<file path="config.mk">
export PLATFORM = ihp-sg13g2
export DESIGN_NAME = amstrad_wait_seq_flat
export DESIGN_NICKNAME = d
export VERILOG_FILES = /design/src/rtl/amstrad_wait_seq_if.sv /design/src/rtl/amstrad_wait_seq.sv /design/src/flat_wrapper.sv
export SDC_FILE = /design/constraint.sdc
export NUM_CORES = 1
export LEC_CHECK = 0
export BUFFER_PORTS_ARGS = -buffer_cell sg13g2_buf_2
export CAP_MARGIN = 20
export CORE_UTILIZATION = 59
export DETAILED_ROUTE_END_ITERATION = 10
export MAX_ROUTING_LAYER = Metal4
export PLACE_DENSITY = 0.86
export SYNTH_ARGS = -nofsm -noshare
export SYNTH_HDL_FRONTEND = slang
export SYNTH_SLANG_ARGS = --single-unit
</file>
<file path="constraint.sdc">
create_clock -name clk -period 1.83 [get_ports clk]
set_clock_uncertainty 0.15 [all_clocks]
set_input_delay 0.366 -clock clk [delete_from_list [all_inputs] [get_ports clk]]
set_output_delay 0.366 -clock clk [all_outputs]
set_load 0.01 [all_outputs]
</file>
<file path="src/rtl/amstrad_wait_seq_if.sv">
// Bus bundle between the CPU-side timing logic and the wait sequencer:
// clock-enable/handshake inputs and the wait, enable and statistics outputs.
interface amstrad_wait_seq_if #(
    parameter int PH_W  = 2,
    parameter int CNT_W = 16
);
    logic             ce_4p;
    logic             no_wait;
    logic             phase_sync;
    logic             mreq_n;
    logic             iorq_n;
    logic             rfsh_n;
    logic             stat_clr;
    logic             wait_n;
    logic             cpu_ce;
    logic             cyc_1m;
    logic             vid_ce;
    logic [PH_W-1:0]  phase;
    logic [CNT_W-1:0] wait_cnt;

    modport master (
        output ce_4p, no_wait, phase_sync, mreq_n, iorq_n, rfsh_n, stat_clr,
        input  wait_n, cpu_ce, cyc_1m, vid_ce, phase, wait_cnt
    );

    modport slave (
        input  ce_4p, no_wait, phase_sync, mreq_n, iorq_n, rfsh_n, stat_clr,
        output wait_n, cpu_ce, cyc_1m, vid_ce, phase, wait_cnt
    );
endinterface

</file>
<file path="src/rtl/amstrad_wait_seq.sv">
// Gate-array style CPU wait sequencer: stretches each CPU access so it is
// released on a fixed bus phase, with optional extra periods for IO cycles.
module amstrad_wait_seq #(
    parameter int               PERIOD        = 4,
    parameter int               RELEASE_PHASE = 0,
    parameter int               IO_EXTRA      = 0,
    parameter logic [PERIOD-1:0] VID_MASK     = 4'b1010,
    parameter int               CNT_W         = 16
) (
    input logic               clk,
    input logic               reset,
    amstrad_wait_seq_if.slave bus
);
    localparam int              PH_W      = (PERIOD > 1) ? $clog2(PERIOD) : 1;
    localparam logic [PH_W-1:0] PH_LAST   = PH_W'(PERIOD - 1);
    localparam logic [PH_W-1:0] PH_REL    = PH_W'(RELEASE_PHASE);
    localparam logic [2:0]      XLOAD     = 3'(IO_EXTRA);
    localparam logic            IO_EXT_EN = (IO_EXTRA != 0);

    typedef enum logic [1:0] {
        S_IDLE   = 2'd0,
        S_WAIT   = 2'd1,
        S_IOWAIT = 2'd2,
        S_HOLD   = 2'd3
    } state_t;

    state_t           state_r;
    state_t           state_s;
    logic [PH_W-1:0]  phase_r;
    logic [2:0]       xcnt_r;
    logic [2:0]       xcnt_s;
    logic             old_acc_r;
    logic             wait_n_r;
    logic             wait_n_s;
    logic [CNT_W-1:0] wait_cnt_r;

    logic acc_s;
    logic is_io_s;
    logic io_ext_s;
    logic start_s;
    logic at_rel_s;

    assign acc_s    = (~bus.mreq_n & bus.rfsh_n) | ~bus.iorq_n;
    assign is_io_s  = ~bus.iorq_n;
    assign io_ext_s = is_io_s & IO_EXT_EN;
    assign start_s  = bus.ce_4p & acc_s & ~old_acc_r;
    assign at_rel_s = (phase_r == PH_REL);

    // Phase counter: free-running on ce_4p, resynchronised only on a tick.
    always_ff @(posedge clk) begin
        if (reset) begin
            phase_r <= '0;
        end else if (bus.ce_4p) begin
            if (bus.phase_sync || (phase_r == PH_LAST)) begin
                phase_r <= '0;
            end else begin
                phase_r <= phase_r + PH_W'(1);
            end
        end else begin
            phase_r <= phase_r;
        end
    end

    // Access edge detector, sampled only on ticks.
    always_ff @(posedge clk) begin
        if (reset) begin
            old_acc_r <= 1'b0;
        end else if (bus.ce_4p) begin
            old_acc_r <= acc_s;
        end else begin
            old_acc_r <= old_acc_r;
        end
    end

    // Next-state logic; a dropped access aborts a wait ahead of the release check.
    always_comb begin
        state_s = state_r;
        xcnt_s  = xcnt_r;
        if (bus.no_wait) begin
            state_s = S_IDLE;
        end else if (bus.ce_4p) begin
            case (state_r)
                S_IDLE: begin
                    if (!start_s) begin
                        state_s = S_IDLE;
                    end else if (!at_rel_s) begin
                        state_s = S_WAIT;
                    end else if (io_ext_s) begin
                        state_s = S_IOWAIT;
                        xcnt_s  = XLOAD;
                    end else begin
                        state_s = S_HOLD;
                    end
                end
                S_WAIT: begin
                    if (!acc_s) begin
                        state_s = S_IDLE;
                    end else if (!at_rel_s) begin
                        state_s = S_WAIT;
                    end else if (io_ext_s) begin
                        state_s = S_IOWAIT;
                        xcnt_s  = XLOAD;
                    end else begin
                        state_s = S_HOLD;
                    end
                end
                S_IOWAIT: begin
                    if (!acc_s) begin
                        state_s = S_IDLE;
                    end else if (at_rel_s) begin
                        xcnt_s = xcnt_r - 3'd1;
                        if (xcnt_r == 3'd1) begin
                            state_s = S_HOLD;
                        end else begin
                            state_s = S_IOWAIT;
                        end
                    end else begin
                        state_s = S_IOWAIT;
                    end
                end
                S_HOLD: begin
                    if (!acc_s) begin
                        state_s = S_IDLE;
                    end else begin
                        state_s = S_HOLD;
                    end
                end
                default: begin
                    state_s = S_IDLE;
                end
            endcase
        end else begin
            state_s = state_r;
        end
        wait_n_s = ~((state_s == S_WAIT) || (state_s == S_IOWAIT));
    end

    // FSM, extra-period counter and registered wait output.
    always_ff @(posedge clk) begin
        if (reset) begin
            state_r  <= S_IDLE;
            xcnt_r   <= 3'd0;
            wait_n_r <= 1'b1;
        end else begin
            state_r  <= state_s;
            xcnt_r   <= xcnt_s;
            wait_n_r <= wait_n_s;
        end
    end

    // Saturating count of ticks the CPU spent stalled.
    always_ff @(posedge clk) begin
        if (reset || bus.stat_clr) begin
            wait_cnt_r <= '0;
        end else if (bus.ce_4p && !wait_n_r && !(&wait_cnt_r)) begin
            wait_cnt_r <= wait_cnt_r + CNT_W'(1);
        end else begin
            wait_cnt_r <= wait_cnt_r;
        end
    end

    assign bus.wait_n   = wait_n_r;
    assign bus.cpu_ce   = bus.ce_4p & wait_n_r;
    assign bus.cyc_1m   = (phase_r == PH_LAST);
    assign bus.vid_ce   = bus.ce_4p & VID_MASK[phase_r];
    assign bus.phase    = phase_r;
    assign bus.wait_cnt = wait_cnt_r;
endmodule

</file>
<file path="src/flat_wrapper.sv">
// flat-port wrapper written by rule: the top's interface ports become plain ports
module amstrad_wait_seq_flat 
#(
    parameter int               PERIOD        = 4,
    parameter int               RELEASE_PHASE = 0,
    parameter int               IO_EXTRA      = 0,
    parameter logic [PERIOD-1:0] VID_MASK     = 4'b1010,
    parameter int               CNT_W         = 16
)
  (clk, reset, bus_ce_4p, bus_no_wait, bus_phase_sync, bus_mreq_n, bus_iorq_n, bus_rfsh_n, bus_stat_clr, bus_wait_n, bus_cpu_ce, bus_cyc_1m, bus_vid_ce, bus_phase, bus_wait_cnt);
  amstrad_wait_seq_if #(.PH_W(2), .CNT_W(CNT_W)) bus_i ();
  input logic clk;
  input logic reset;
  input wire logic [$bits(bus_i.ce_4p)-1:0] bus_ce_4p;
  input wire logic [$bits(bus_i.no_wait)-1:0] bus_no_wait;
  input wire logic [$bits(bus_i.phase_sync)-1:0] bus_phase_sync;
  input wire logic [$bits(bus_i.mreq_n)-1:0] bus_mreq_n;
  input wire logic [$bits(bus_i.iorq_n)-1:0] bus_iorq_n;
  input wire logic [$bits(bus_i.rfsh_n)-1:0] bus_rfsh_n;
  input wire logic [$bits(bus_i.stat_clr)-1:0] bus_stat_clr;
  output wire logic [$bits(bus_i.wait_n)-1:0] bus_wait_n;
  output wire logic [$bits(bus_i.cpu_ce)-1:0] bus_cpu_ce;
  output wire logic [$bits(bus_i.cyc_1m)-1:0] bus_cyc_1m;
  output wire logic [$bits(bus_i.vid_ce)-1:0] bus_vid_ce;
  output wire logic [$bits(bus_i.phase)-1:0] bus_phase;
  output wire logic [$bits(bus_i.wait_cnt)-1:0] bus_wait_cnt;
  assign bus_i.ce_4p = bus_ce_4p;
  assign bus_i.no_wait = bus_no_wait;
  assign bus_i.phase_sync = bus_phase_sync;
  assign bus_i.mreq_n = bus_mreq_n;
  assign bus_i.iorq_n = bus_iorq_n;
  assign bus_i.rfsh_n = bus_rfsh_n;
  assign bus_i.stat_clr = bus_stat_clr;
  assign bus_wait_n = bus_i.wait_n;
  assign bus_cpu_ce = bus_i.cpu_ce;
  assign bus_cyc_1m = bus_i.cyc_1m;
  assign bus_vid_ce = bus_i.vid_ce;
  assign bus_phase = bus_i.phase;
  assign bus_wait_cnt = bus_i.wait_cnt;
  amstrad_wait_seq #(.PERIOD(PERIOD), .RELEASE_PHASE(RELEASE_PHASE), .IO_EXTRA(IO_EXTRA), .VID_MASK(VID_MASK), .CNT_W(CNT_W)) u_core (.clk(clk), .reset(reset), .bus(bus_i));
endmodule
</file>
# After elaboration in Yosys (flattened, before gate mapping)
# Cells that the tools add are included.
[op_classes] add_sub_neg=3 magnitude_cmp=1 n_eq_ne=7 muxes=13 n_bitwise=11 n_reduce_logical=11
[op_table] operator="adder 16 x 1 -> 16 bit, second input constant" n=1
[op_table] operator="two-way mux 2 bit" n=8
[op_table] operator="AND reduction 16 bit" n=1
[op_table] operator="equality test 2 bit, second input constant" n=4
[op_table] operator="one-hot mux 2 bit (4 select lines)" n=1
[op_table] operator="AND 1 bit" n=5
[op_table] operator="NOT 1 bit" n=5
[op_table] operator="AND reduction 5 bit" n=1
[op_table] operator="equality test 2 x 1 -> 1 bit, second input constant" n=2
[op_table] operator="zero test 2 bit" n=2
[op_table] operator="equality test 3 x 1 -> 1 bit, second input constant" n=1
[op_table] operator="logical OR 1 bit" n=3
[op_table] operator="less-than comparator 2 x 3 -> 1 bit, second input constant" n=1
[op_table] operator="two-way mux 1 bit" n=3
[op_table] operator="subtractor 3 x 1 -> 3 bit, second input constant" n=1
[op_table] operator="adder 2 x 1 -> 2 bit, second input constant" n=1
[op_table] operator="binary-select mux 1 bit (select 2 bit)" n=1
[op_table] operator="logical AND 1 bit" n=2
[op_table] operator="zero test 1 bit" n=2
[op_table] operator="OR 1 bit" n=1
[word_totals] regBits=25 inputBits=9 output_inout_bits=22 elab_cells=52

# Logic depth before layout (Yosys ltp)
# Gate-level depths: netlist of run 1.
[depth] word_depth=12 depth_mapped=6 depth_no_buf=5

# Worst setup path before layout of run 1
# OpenSTA, ideal clock, no wires.
[synth_path] kind="input port to flip-flop" start="input port bus_ce_4p" end="register u_core.wait_n_r (netlist: u_core.bus.wait_n)" setup_ns=0.117 t_arrival_ns=1.100 t_required_ns=1.563 path_slack_ns=0.463 cell_stages=6 n_path_buf=1 path_cell_list="buf_8 -> nand2b_1 -> or3_1 -> nor4_1 -> or3_1 -> a21o_1"
[synth_via] elab_chain_cells=9 elab_cells_between_ends=10 classes_between="eq/ne (2); mux (4); bitwise (3); reduce/logical (1)"
[synth_lines] item="start: declaration" line_no="flat_wrapper.sv:14" source="input wire logic [$bits(bus_i.ce_4p)-1:0] bus_ce_4p;"
[synth_lines] item="AND 1 bit (2 in a row)" line_no="amstrad_wait_seq.sv:46" source="assign start_s = bus.ce_4p & acc_s & ~old_acc_r;"
[synth_lines] item="two-way mux 2 bit" line_no="amstrad_wait_seq.sv:84" source="if (!start_s) begin"
[synth_lines] item="one-hot mux 2 bit (4 select lines)" line_no="amstrad_wait_seq.sv:82" source="case (state_r)"
[synth_lines] item="two-way mux 2 bit (*)" line_no="amstrad_wait_seq.sv:81" source="end else if (bus.ce_4p) begin"
[synth_lines] item="two-way mux 2 bit (*)" line_no="amstrad_wait_seq.sv:79" source="if (bus.no_wait) begin"
[synth_lines] item="equality test 2 x 1 -> 1 bit or equality test 2 bit (tied branches)" line_no="amstrad_wait_seq.sv:135" source="wait_n_s = ~((state_s == S_WAIT) || (state_s == S_IOWAIT));"
[synth_lines] item="logical OR 1 bit (*)" line_no="amstrad_wait_seq.sv:135"
[synth_lines] item="NOT 1 bit (*)" line_no="amstrad_wait_seq.sv:135"
[synth_lines] item="end signal: assignment" line_no="amstrad_wait_seq.sv:147" source="wait_n_r <= wait_n_s;"
[synth_lines] item="end: declaration" line_no="amstrad_wait_seq.sv:33" source="logic wait_n_r;"
# Mark *: on every way between the ends. The rest lies on a longest branch, timed or not.
# A chain may end at the register's enable or synchronous reset.

# Worst setup path after layout of run 1
[layout_path] start="register u_core.wait_cnt_r[1] (netlist: u_core.bus.wait_cnt[1])" end="register u_core.wait_cnt_r[9] (netlist: u_core.bus.wait_cnt[9])"
[layout_via] elab_chain_cells=3 elab_cells_between_ends=4 classes_between="add/sub (1); reduce/logical (3)"
[layout_lines] item="start: declaration" line_no="amstrad_wait_seq.sv:35" source="logic [CNT_W-1:0] wait_cnt_r;"
[layout_lines] item="start signal: assignment" line_no="amstrad_wait_seq.sv:156" source="wait_cnt_r <= wait_cnt_r + CNT_W'(1);"
[layout_lines] item="start signal: assignment" line_no="amstrad_wait_seq.sv:158" source="wait_cnt_r <= wait_cnt_r;"
[layout_lines] item="branches (longest 3 deep; another with adder 16 x 1 -> 16 bit)"
# Several ways; the timed one is not identified.

==> run_results.csv, run 1 <==
group,metric,value,unit
critical_path,cp_cell_sequence,"nand4_1 > nor3_2 > a21oi_2 > a21o_1 > a21oi_1",
critical_path,critPathKind,"reg -> reg",
cts,cts_buffers,5,
routing,viasPerCell,5.648,
critical_path,reg2reg_depth,5,
grt,antenna_found_initial,0,
routing,drt_iter0_drc,130,
routing,final_antenna_net_count,0,
cts,clock_latency,210,ps
cts,cts_root_buffer,"buf_2",
critical_path,reg2reg_from,"u_core.bus.wait_cnt[1]",
floorplanning,dieHeight,100.1,um
timing,maxSlewHeadroom,86.26,%
critical_path,critical_path.slowest_cell,"dfrbpq_1",
routing,routed_wl,4477,um
logic_synthesis,synth_area,2498,sq um
timing,drv_slew,0,
floorplanning,well_tap_count,0,
critical_path,crit_end,"u_core.bus.wait_cnt[9]",
grt,grt_usage,9.637,%
timing,clock.fmax,679.5,MHz
routing,routed-via-count,1220,
timing,rsz0062_at_grt,"false",
critical_path,worst-r2r-setup-slack,360,ps
critical_path,cp_max_fo,7,
logic_synthesis,synth_top_area_share,49.02,%
routing,wl_per_cell,20.73,um
grt,grt_overflow_total,0,
placement,port_buffers,30,
timing,layout_min_cycle_time,1472,ps
critical_path,r2r-end,"u_core.bus.wait_cnt[9]",
critical_path,worstSetupStartpoint,"u_core.bus.wait_cnt[1]",
cells_and_area,nets,224,
routing,drc,0,
cts,tritoncts,"done",
logic_synthesis,synth_area_leaders,"dfrbpq_1 (49%), nor2_1 (7.3%), a21oi_1 (6.2%)",
cells_and_area,diodes,0,
grt,grt_max_degree,9,
timing,hold_violations,0,
routing,dr_wl_metal4,275,um
floorplanning,start_util,63.75,%
hold_path,hp-class,"in -> reg",
placement,post-place-ws,352.3,ps
cells_and_area,final_common_cell,"buf_2",
cts,clk_pin_slew_worst_paths,80,ps
cells_and_area,register_area,1225,sq um
cts,cts-resized-gates,0,
power,vdd_drop_max,0.004365,V
logic_synthesis,synth-seq-area-share,49.02,%
critical_path,endpoint_kind,"register",
job,drv_cap,0,
critical_path,cp_data_arrival_time,1400,ps
timing,final.setup.worst_slack,358.2,ps
cts,cts_buffer_depth,2,
timing,drv_fanout,0,
cells_and_area,final_cell_mix,"buf_2 (35), nor2_1 (25), dfrbpq_1 (25), tiehi (25), a21oi_1 (17)",
floorplanning,dieArea,10020,sq um
timing,worstMarginPinSlew,344.5,ps
logic_synthesis,yosysWarningCount,1,
cts,htree_levels,2,
critical_path,max_stage_delay,270,ps
critical_path,cp.depth,5,
routing,wl_metal2,2430,um
floorplanning,io_pins,31,
floorplanning,coreArea,3919,sq um
timing,fin_setup_tns,0,ps
critical_path,required,1760,ps
critical_path,crit_family,"simple AND/OR/NAND/NOR gates",
cells_and_area,fillers,177,
cells_and_area,multi_input_area,1188,sq um
run_status,status,"completed",
power,power.leakage,71.65,nW
cells_and_area,area_growth,19.39,%
timing,setup_viol,0,
grt,grt_pass1_wl,7488,um
cells_and_area,final_core_util,76.11,%
cells_and_area,layout-drive-gt1-share,18.06,%
power,p_per_area,325.1,nW/um^2
cts,clkSinkCount,25,
logic_synthesis,yosysUniqueCellTypes,30,
cts,postCtsSetupBuffers,0,
timing,finalCritPeriodShare,80.42,%
cts,ctsHoldBuffers,0,
grt,grt_pass1_vias,1236,
logic_synthesis,syn_inst,155,
floorplanning,die_w,100.1,um
logic_synthesis,ys_ff_latch,25,
logic_synthesis,synth.avg_cell_area,16.12,sq um
logic_synthesis,yosysTopAreaCell,"dfrbpq_1",
routing,dr.pass1.iters,4,
critical_path,cp-start-kind,"register",
routing,route.metal3.wl,1770,um
critical_path,crit_buf_inv,0,
placement,dpl.hpwl,3608,um
logic_synthesis,synthFlopType,"dfrbpq_1",
floorplanning,num_rows,16,
placement,gp_congestion,0.6489,
## metrics by stage
stage	instance area, sq um	hold WS [ps]	std cells	power (mW)
CTS	2983	170.3	216	0.9757
detailed placement	2921	165.9	208	0.8087
floorplan	2673	145.0	179	0.7923
global placement	2921	159.0	208	0.8068
finish	2983	176.8	216	0.9698
global route	2983	148.9	216	1.001
## flip-flops by register name (all words and copies together), names as in the netlist
register,cells
u_core.bus.phase,2
u_core.bus.wait_cnt,16
u_core.state_r,2
u_core.xcnt_r,3
u_core.old_acc_r,1
u_core.bus.wait_n,1
## per-layer routing
metal / vias to the layer above / global-route usage, % / share of wire (%)
Metal5: - / - / 0
Metal4: 0 / 0.5475 / 6.1
Metal1: 652 / - / -
Metal2: 522 / 18.87 / 54
Metal3: 46 / 9.533 / 40
## cell families after synthesis
logic type / share of synthesized area [%]
simple gates: 29.49
compound gates: 10.82
mux: 1.452
buf+inv: 3.123
flops: 49.02
xor+xnor: 5.810
other cells: 0.2905
## worst min path at each step
stage | start | to | slack (ps) | cells after the start
after CTS | reset | u_core.bus.wait_n | 170 | 2
after global routing | reset | u_core.bus.wait_n | 150 | 2
after floorplan | u_core.old_acc_r | u_core.old_acc_r | 140 | 2
after detailed placement | u_core.old_acc_r | u_core.old_acc_r | 170 | 2
final | reset | u_core.bus.wait_n | 180 | 2
after global placement | u_core.xcnt_r[2] | u_core.xcnt_r[2] | 160 | 2
## Yosys cell counts (4+ instances only)
master and number:
dfrbpq_1 25, nor2_1 25, a21oi_1 17, xnor2_1 10
nand3_1 9, and2_1 8, inv_1 6, nand2_1 6
nand2b_1 6, nand4_1 6, nor3_1 4, nor4_1 4
## power by group
part | switching (mW) | internal (mW)
registers | 0.00494 | 0.737
logic | 0.0301 | 0.0213
clock network | 0.116 | 0.0599
total | 0.151 | 0.819
## final cells by class
| cell class | instances | area share [%] |
|---|---|---|
| clock buffer | 5 | 1.521 |
| inverter | 6 | 1.095 |
| clock inverter | 3 | 0.5474 |
| sequential | 25 | 41.06 |
| tie | 25 | 6.083 |
| timing repair buffer | 33 | 9.854 |
| multi-input combinational | 119 | 39.84 |
Power figures use the tool's default switching activity.
==> inputs of run 2 (changes only) <==
- CORE_UTILIZATION: 59 -> 49
- PLACE_DENSITY: 0.86 -> 0.76
- clock period: 1.83 -> 1.2 ns (I/O delays scaled with it)
==> run 2 against run 1 <==
Effect of this change:
- the run now ends with negative setup slack unresolved
- sequential share of layout area shrank 5.4 points
- register-to-register slack lost 430 ps
- power grew 63%
- critical path depth grew 1
- clock power grew 94%
- critical endpoint is now u_core.bus.wait_cnt[8]
- cell count grew 19%
==> run_results.csv, run 2 (synthesis gave the netlist of run 1 again) <==
group,metric,value,unit
power,p_clk_share,21.7,%
cts,htree_levels,2,
power,p_per_area,454.5,nW/um^2
timing,setup_viol,11,
timing,drv_slew,0,
placement,gp_congestion,0.6047,
power,vdd_drop_max,0.004274,V
critical_path,required,1130,ps
cells_and_area,final_core_util,71.81,%
grt,grt_busiest_layer,"Metal2",
critical_path,endpoint_kind,"register",
timing,clock.fmax,787.0,MHz
floorplanning,num_rows,18,
cts,cts_buffers,5,
cells_and_area,area_growth,38.93,%
critical_path,max_stage_delay,200,ps
floorplanning,dieArea,11320,sq um
cts,clock_latency,190,ps
critical_path,cp_max_fo,6,
timing,maxSlewHeadroom,92.67,%
power,internal_power,1.337,mW
routing,wl_metal2,3107,um
grt,grt_pass1_vias,1320,
grt,antenna_found_initial,0,
power,switching_share,15.25,%
cells_and_area,layout-drive-gt1-share,27.63,%
routing,viasPerCell,5.377,
critical_path,cp-start-kind,"register",
critical_path,cp_data_arrival_time,1200,ps
placement,dpl.hpwl,3932,um
floorplanning,well_tap_count,0,
power,power_frac_comb,6.0,%
grt,use_metal2,18.67,%
grt,grt_overflow_total,0,
timing,hold_violations,0,
power,power.leakage,101.9,nW
cells_and_area,diodes,0,
cells_and_area,final_common_cell,"buf_2",
power,switchingPower,240.5,uW
critical_path,critPathKind,"reg -> reg",
placement,dp.cells,242,
routing,routed_wl,5099,um
critical_path,reg2reg_depth,6,
cts,clkSinkCount,25,
hold_path,hp-class,"in -> reg",
placement,port_buffers,30,
timing,rsz0062_at_grt,"true",
timing,holdWs,48.70,ps
run_status,status,"finished, violations left",
routing,drt_iter0_drc,71,
grt,grt_util_metal4,0,%
routing,dr.pass1.iters,4,
critical_path,critical_path.slowest_cell,"dfrbpq_2",
grt,grt_usage,9.083,%
timing,layout_min_cycle_time,1271,ps
critical_path,cp_cell_sequence,"buf_1 > and4_1 > nand4_1 > a21oi_2 > nand2_2 > mux2_1",
floorplanning,start_util,51.69,%
cells_and_area,final_cell_mix,"buf_2 (36), buf_1 (35), tiehi (25), nor2_1 (23), dfrbpq_1 (18)",
routing,routed-via-count,1382,
routing,wl_per_cell,19.84,um
cells_and_area,nets,265,
floorplanning,die_w,106.4,um
run_status,failed_checks,"negative setup slack",
placement,post-place-ws,-86.47,ps
routing,final_antenna_net_count,0,
timing,final.setup.worst_slack,-70.63,ps
routing,drc,0,
timing,drv_fanout,0,
floorplanning,dieHeight,106.4,um
hold_path,hold_depth,2,
timing,finalCritPeriodShare,105.9,%
cells_and_area,fin_cells,257,
routing,route.metal3.wl,1895,um
timing,worstMarginPinSlew,183.8,ps
grt,metal3_usage,8.700,%
grt,grt_max_degree,9,
grt,grt_pass1_wl,8107,um
floorplanning,io_pins,31,
cts,cts_root_buffer,"buf_4",
power,power.share.sequential,72.3,%
routing,dr_wl_metal4,96,um
floorplanning,coreArea,4834,sq um
cts,clk_pin_slew_worst_paths,50,ps
job,drv_cap,0,
cts,tritoncts,"done",
cts,cts_buffer_depth,2,
cells_and_area,largest_reg_flops,16,
run 2: critical path, delay by kind of cell (launching register included):
family	cells	cell delay [ps]
mux	1	150
buf+inv	1	90
flops	1	200
compound gates	1	180
simple gates	3	390
run 2: path summary, 6_finish.rpt:
check / startpoint / endpoint / slack, ps
setup / recovery: u_core.bus.wait_cnt[1] / u_core.bus.wait_cnt[8] / -70
hold / removal: reset / u_core.xcnt_r[1] / 50
setup reg to reg: u_core.bus.wait_cnt[1] / u_core.bus.wait_cnt[8] / -70
hold reg to reg: u_core.xcnt_r[2] / u_core.xcnt_r[2] / 180
run 2: power groups by stage:
stage / Clock, mW / Combinational [mW] / Sequential [mW]
finish: 0.342 / 0.0950 / 1.14
global route: 0.385 / 0.106 / 1.14
CTS: 0.351 / 0.0894 / 1.14
detailed placement: 0 / 0.0889 / 1.16
global placement: 0 / 0.0861 / 1.16
floorplan: 0 / 0.0531 / 1.16
run 2: layout make-up:
type | instances | area (sq um)
tie cells | 25 | 181.4
clock buffers | 5 | 72.58
repair buffers | 74 | 642.3
inverters | 6 | 32.66
flip-flops and latches | 25 | 1237
fillers | 243 | 1363
clock inverters | 3 | 16.33
multi-input cells | 119 | 1288
run 2: layer usage:
| layer | share of wire [%] | vias up |
|---|---|---|
| Metal5 | 0 | - |
| Metal3 | 37 | 33 |
| Metal4 | 1.9 | 0 |
| Metal2 | 61 | 610 |
| Metal1 | - | 739 |
run 2: through the flow:
stage	total power, mW	TNS, ps	cell area [sq um]
finish	1.577	-282.7	3471
global route	1.631	-1527	3471
CTS	1.580	-73.61	3349
detailed placement	1.245	-538.5	3197
global placement	1.242	-180.7	3197
floorplan	1.210	-141.0	2696
run 2: timing repair:
item | CTS | global route
hold buffers | 0 | 0
pin swaps | 7 | 15
endpoints found under the setup margin | 11 | 19
gates resized for setup | 4 | 20
setup buffers | 6 | 1
cloned | 0 | 0
